### config.mk
export PLATFORM = asap7
export DESIGN_NAME = btb_2way_sat
export DESIGN_NICKNAME = d
export VERILOG_FILES = /design/src/rtl/btb_2way_sat.sv
export SDC_FILE = /design/constraint.sdc
export NUM_CORES = 2
export LEC_CHECK = 0
export BUFFER_PORTS_ARGS = -buffer_cell BUFx2_ASAP7_75t_R
export CORE_ASPECT_RATIO = 0.8
export CORE_MARGIN = 1
export CORE_UTILIZATION = 54
export CORNER = WC
export CTS_BUF_LIST = BUFx16f_ASAP7_75t_R
export DETAILED_ROUTE_END_ITERATION = 8
export PLACE_DENSITY = 0.76
export RECOVER_POWER = 50
export SLEW_MARGIN = 20
export SYNTH_ARGS = -nofsm -noshare
export SYNTH_HDL_FRONTEND = slang
export SYNTH_SLANG_ARGS = --single-unit
### constraint.sdc
# times in ps, capacitances in fF
create_clock -name clk -period 17790 [get_ports clk]
set_input_delay 0 -clock clk [delete_from_list [all_inputs] [get_ports clk]]
set_output_delay 0 -clock clk [all_outputs]
set_load 1 [all_outputs]
### src/rtl/btb_2way_sat.sv
// Branch target buffer: 2-way set-associative, per-set LRU, saturating taken counters.
// Fetch lookup is combinational; execute-stage updates commit on the falling clock edge.
module btb_2way_sat #(
  parameter int INDEX_BITS = 4,
  parameter int CNT_BITS   = 2
) (
  input  logic        clk,
  input  logic        rst,
  input  logic [31:0] PCF,
  input  logic [31:0] PCE,
  input  logic        BrInstE,
  input  logic        BranchE,
  input  logic [31:0] BranchTarget,
  output logic        HitF,
  output logic        PredictF,
  output logic [31:0] PredictTarget,
  output logic        HitE
);
  localparam int SETS     = 1 << INDEX_BITS;
  localparam int TAG_BITS = 30 - INDEX_BITS;
  localparam logic [CNT_BITS-1:0] CNT_MAX  = {CNT_BITS{1'b1}};
  localparam logic [CNT_BITS-1:0] CNT_INIT = CNT_BITS'(1 << (CNT_BITS - 1));

  logic                valid_q  [2][SETS];
  logic [TAG_BITS-1:0] tag_q    [2][SETS];
  logic [31:0]         target_q [2][SETS];
  logic [CNT_BITS-1:0] cnt_q    [2][SETS];
  logic [SETS-1:0]     lru_q;

  function automatic logic [CNT_BITS-1:0] sat_inc(input logic [CNT_BITS-1:0] c);
    return (c == CNT_MAX) ? c : c + CNT_BITS'(1);
  endfunction

  function automatic logic [CNT_BITS-1:0] sat_dec(input logic [CNT_BITS-1:0] c);
    return (c == '0) ? c : c - CNT_BITS'(1);
  endfunction

  logic [INDEX_BITS-1:0] idx_f, idx_e;
  logic [TAG_BITS-1:0]   tag_f, tag_e;
  logic [1:0]            way_hit_f, way_hit_e;
  logic                  hit_way_f, hit_way_e, victim;
  logic                  unused_pc_bits;

  // Byte offset within the instruction word takes no part in index or tag.
  assign unused_pc_bits = ^{PCF[1:0], PCE[1:0]};

  assign idx_f = PCF[INDEX_BITS+1:2];
  assign tag_f = PCF[31:INDEX_BITS+2];
  assign idx_e = PCE[INDEX_BITS+1:2];
  assign tag_e = PCE[31:INDEX_BITS+2];

  always_comb begin
    way_hit_f = '0;
    way_hit_e = '0;
    for (int w = 0; w < 2; w++) begin
      way_hit_f[w] = valid_q[w][idx_f] && (tag_q[w][idx_f] == tag_f);
      way_hit_e[w] = valid_q[w][idx_e] && (tag_q[w][idx_e] == tag_e);
    end
  end

  // Way 0 wins if both ways were ever to match.
  assign hit_way_f = ~way_hit_f[0];
  assign hit_way_e = ~way_hit_e[0];

  assign HitF          = |way_hit_f;
  assign PredictF      = HitF && cnt_q[hit_way_f][idx_f][CNT_BITS-1];
  assign PredictTarget = HitF ? target_q[hit_way_f][idx_f] : 32'h0;
  assign HitE          = |way_hit_e;

  always_comb begin
    if (!valid_q[0][idx_e])      victim = 1'b0;
    else if (!valid_q[1][idx_e]) victim = 1'b1;
    else                         victim = lru_q[idx_e];
  end

  always_ff @(negedge clk or posedge rst) begin
    if (rst) begin
      lru_q <= '0;
      for (int s = 0; s < SETS; s++) begin
        for (int w = 0; w < 2; w++) begin
          valid_q[w][s]  <= 1'b0;
          tag_q[w][s]    <= '0;
          target_q[w][s] <= '0;
          cnt_q[w][s]    <= '0;
        end
      end
    end else if (BrInstE) begin
      if (HitE) begin
        cnt_q[hit_way_e][idx_e] <= BranchE ? sat_inc(cnt_q[hit_way_e][idx_e])
                                           : sat_dec(cnt_q[hit_way_e][idx_e]);
        if (BranchE) target_q[hit_way_e][idx_e] <= BranchTarget;
        lru_q[idx_e] <= ~hit_way_e;
      end else if (BranchE) begin
        // Allocate into the victim way as weakly taken.
        valid_q[victim][idx_e]  <= 1'b1;
        tag_q[victim][idx_e]    <= tag_e;
        target_q[victim][idx_e] <= BranchTarget;
        cnt_q[victim][idx_e]    <= CNT_INIT;
        lru_q[idx_e]            <= ~victim;
      end
    end
  end
endmodule

After elaboration in Yosys (flattened, before gate mapping). Cells that the tools add are included.

Bitwise logic cells: 13. $add $sub $neg: 2. Reduce and logical (&&, ||, !) cells: 16. $lt $le $gt $ge: 10. Multiplexer cells: 85. Eq/ne operators: 5.

Operators by type and width (count): $mux 1024 (3); $mux 512 (5); $bwmux 1024 (2); $demux 512 s1 (2); $bwmux 832 (1); $bmux 26 s4 (4); $demux 416 s1 (1); $mux 416 (1); $mux 32 (12); $mux 26 (9); $bmux 32 s4 (1); $demux 32 s4 (1); $mux 64 (2); $demux 26 s4 (1); $eq 26x26->1 (4); $bwmux 64 (1); $demux 32 s1 (2); $or 32x32->32 (2); $mux 16 (3); $and 32x32->32 (1); $bwmux 16 (2); $not 32->32 (1); $bmux 1 s4 (5); $bmux 2 s4 (2); other kinds (23) (63).

Output and inout port bits: 35. Bits of input ports: 100. Bits in registers: 1968.

Logic depth before layout (Yosys ltp).
Word-level depth: 19. Depth in mapped cells: 22.

==> impl_metrics.csv <==
group,metric,value,unit
outcome,status,"complete, but fails checks",
outcome,violations,"capacitance limit, slew limit",
clocking,cts_setup_buffers,0,
final_layout,finalNetCount,16122,
die,die_y,52.6,um
detailed_routing,antenna_left,0,
timing,clock_skew,27.1,ps
synthesis,synthArstFlopShare,1.00,
pwr,p_int,235,uW
synthesis,synth.area.top_cells,"DFFASRHQNx1 43%, NAND2x1 11%, AO21x1 8.3%, OA211x2 7.6%, OA21x2 7.4%",
worst_setup_path,path_class,"input pin to flip-flop",
pwr,swShare,0.333,
detailed_routing,first_iter_violations,4076,
final_layout,drive_above_1_share,0.219,
grt,grt-ovfl-total,0,
pwr,power_frac_seq,0.392,
pwr,p_per_area,198,nW/um2
grt,grt_pass1_wl,71300,um
synthesis,netlist_instances,12767,
grt,grt_max_degree,91,
worst_setup_path,r2r_start,"tag_q[426]",
timing,setup_violations,0,
final_layout,finalInstanceArea,1910,um2
clocking,cts.htree.levels,3,
clocking,cts_resized,0,
worst_hold_path,holdPathStages,1,
worst_setup_path,crit_arrival,2661,ps
synthesis,syn-cell-area,1730,um2
detailed_routing,wl_per_cell,2.96,um
worst_setup_path,rrSetupSlack,16285,ps
final_layout,syn_to_final_growth,11.0,%
timing,rsz0062_at_grt,"false",
worst_setup_path,ff2ff_path_depth,19,
placed_design,numPortBuffers,130,
clocking,cts_hold_buf,0,
clocking,cts_tree,"built",
placed_design,routabilityCongestion,0.623,
synthesis,synth.avg_cell_area,0.135,um2
clocking,clock-root-buffer,"BUFx16f",
die,core-area,3170,um2
synthesis,ys_types,47,
pwr,p_comb_frac,0.268,
detailed_routing,drc,0,
clocking,clock_latency,176,ps
pwr,p_sw,126,uW
placed_design,post_dp_cell_area,1770,um2
clocking,clk_transition_reported_paths,17,ps
detailed_routing,dr.pass1.iters,8,
final_layout,n_antenna_cell,0,
die,dieWidth,65.2,um
detailed_routing,vias,140444,
die,row_count,186,
timing,maxSlewHeadroom,-2.09,
synthesis,ys_seq_area_frac,0.432,
pwr,pwr-share-clk,0.340,
worst_setup_path,crit_fanout,76,
synthesis,yosysWarnings,1,
worst_setup_path,worstPathRequired,9020,ps
timing,finalSetupTns,0,ps
timing,tightestPinTransition,988,ps
synthesis,synth_top_area_cell,"DFFASRHQNx1",
worst_hold_path,holdCritPathClass,"flip-flop to flip-flop",
detailed_routing,wirelength,49400,um
pwr,ir_drop,0.131,mV
detailed_routing,vias_per_cell,8.42,
timing,hold_viol,0,
worst_setup_path,worstSetupEndpointType,"flip-flop",
job,maxCapViolCount,1,
worst_hold_path,min_from,"valid_q[7]",
synthesis,synth_seq_cells,1968,
worst_setup_path,start_kind,"input pin",
clocking,clockBufferDepth,3,
worst_hold_path,whs_endpoint,"valid_q[7]",
clocking,clock-sinks,1968,
final_layout,final_util,0.604,
worst_setup_path,regToRegEndpoint,"tag_q[628]",
grt,grtUsageTotal,0.167,
die,start_util,0.544,
synthesis,synth_top_area_frac,0.432,
clocking,cts_made_buffers,118,
die,die_area,3430,um2
synthesis,ys.flop_type,"DFFASRHQNx1",
pwr,leakagePower,17800,nW
placed_design,place_hpwl,29200,um
timing,final-max-slew-violation-count,1706,
die,io_pins,135,
grt,grt_pass1_vias,122386,
layout by cell type, fill, tap and decap left out, types with 41 or more instances in the layout:
master       instances
AND3x1             185
NAND2x1           2124
OR4x1               56
DFFASRHQNx1       1968
INVx1             2808
OA211x2           1122
BUFx3               59
AO32x1              64
BUFx16f            144
OAI21x1             85
BUFx2              272
AOI21x1            164
AND4x1              66
BUFx5               76
AND2x2             268
XNOR2x2             55
TIEHIx1           1968
OA21x2            1257
OR2x2               45
OR3x1              425
AO221x1             41
NOR2x1             867
AO21x1            1644
power groups by stage:
| stage | Combinational (mW) | Sequential, mW | Clock [mW] |
|---|---|---|---|
| finish | 0.102 | 0.148 | 0.129 |
| global route | 0.105 | 0.149 | 0.137 |
| CTS | 0.0997 | 0.148 | 0.127 |
| detailed placement | 0.0992 | 0.149 | 0.0191 |
| global placement | 0.0980 | 0.149 | 0.0191 |
| floorplan | 0.0924 | 0.155 | 0.0191 |
cell usage after synthesis (all sizes together) (3+ instances only):
library cell,number
DFFASRHQN,1968
AND5,12
AO32,65
AO33,4
NOR3,10
OA221,6
XOR2,9
AO31,5
INV,826
OA211,1122
NAND2,2128
AOI22,16
AOI211,24
BUF,1282
OAI22,19
AND4,66
AND2,268
NAND3,16
AOI221,4
AO211,3
OR2,45
AO21,1645
NOR2,876
OAI21,85
OA33,31
AOI21,164
OA22,20
OA21,1257
AND3,185
XNOR2,55
OR4,57
OR3,425
OR5,9
AO221,41
AO22,12
cell families after synthesis:
kind of cell | count (synthesis) | synth area share
buffers and inverters | 2108 | 0.0789
DFF | 1968 | 0.432
and+or+nand+nor | 4097 | 0.211
xor gates and xnor gates | 64 | 0.00595
other | 1 | 0.0000253
AOI/OAI and AO/OA | 4527 | 0.272
adders and majority gates | 2 | 0.000152
flip-flops by register name, indices dropped and copies added, names as in the netlist:
register	flops
cnt_q	64
lru_q	16
tag_q	832
target_q	1024
valid_q	32
through the flow:
stage | hold slack (ps) | total power [mW] | worst slack, ps | instances
finish | 83.1 | 0.379 | 6358 | 16681
CTS | 82.6 | 0.375 | 7129 | 16623
global route | 84.0 | 0.392 | 6358 | 16681
detailed placement | 80.4 | 0.267 | 6948 | 14437
floorplan | 78.2 | 0.267 | 4025 | 14734
global placement | 82.0 | 0.266 | 6962 | 14429
routing by layer:
metal  track usage  wire [um]
M2           0.392      14100
M3           0.312      22500
M4          0.0859      11300
M5          0.0403       1450
M6        0.000502         97
M7        0.000320         14
critical path: stages:
cell and delay [ps]:
BUFx2 200, BUFx2 244, BUFx2 268, BUFx2 147, BUFx2 135, BUFx2 267, NAND2x1 37, OA211x2 76
OR3x1 52, OA211x2 67, OR2x2 46, XNOR2x2 41, AND5x1 41, AND4x1 38, AOI22x1 24, BUFx5 73
AND3x1 149, BUFx5 146, BUFx3 135, NAND2x1 63, BUFx2 57, BUFx10 45, BUFx10 48, NAND2x1 20
OA21x2 35
worst max-delay path by stage:
stage           start         end  slack, ps  depth (start not counted)
2_1_floorplan     rst    cnt_q[0]       4025                          1
3_5_place_dp   PCE[2]  tag_q[630]       6948                         22
5_1_grt        PCE[2]  tag_q[628]       6358                         25
3_3_place_gp   PCE[2]  tag_q[630]       6962                         22
6_report       PCE[2]  tag_q[628]       6358                         25
4_1_cts        PCE[2]  tag_q[630]       7129                         22
final cells by class:
class                   instances  area, um2
fillers                     16850       1260
multi-input cells            8690        844
flip-flops and latches       1968        746
clock inverters              2052       94.5
tie cells                    1968       86.1
repair buffers                483       48.7
clock buffers                 135       43.3
inverters                     825       36.4
well taps                     560       16.3
Power figures use the tool's default switching activity.
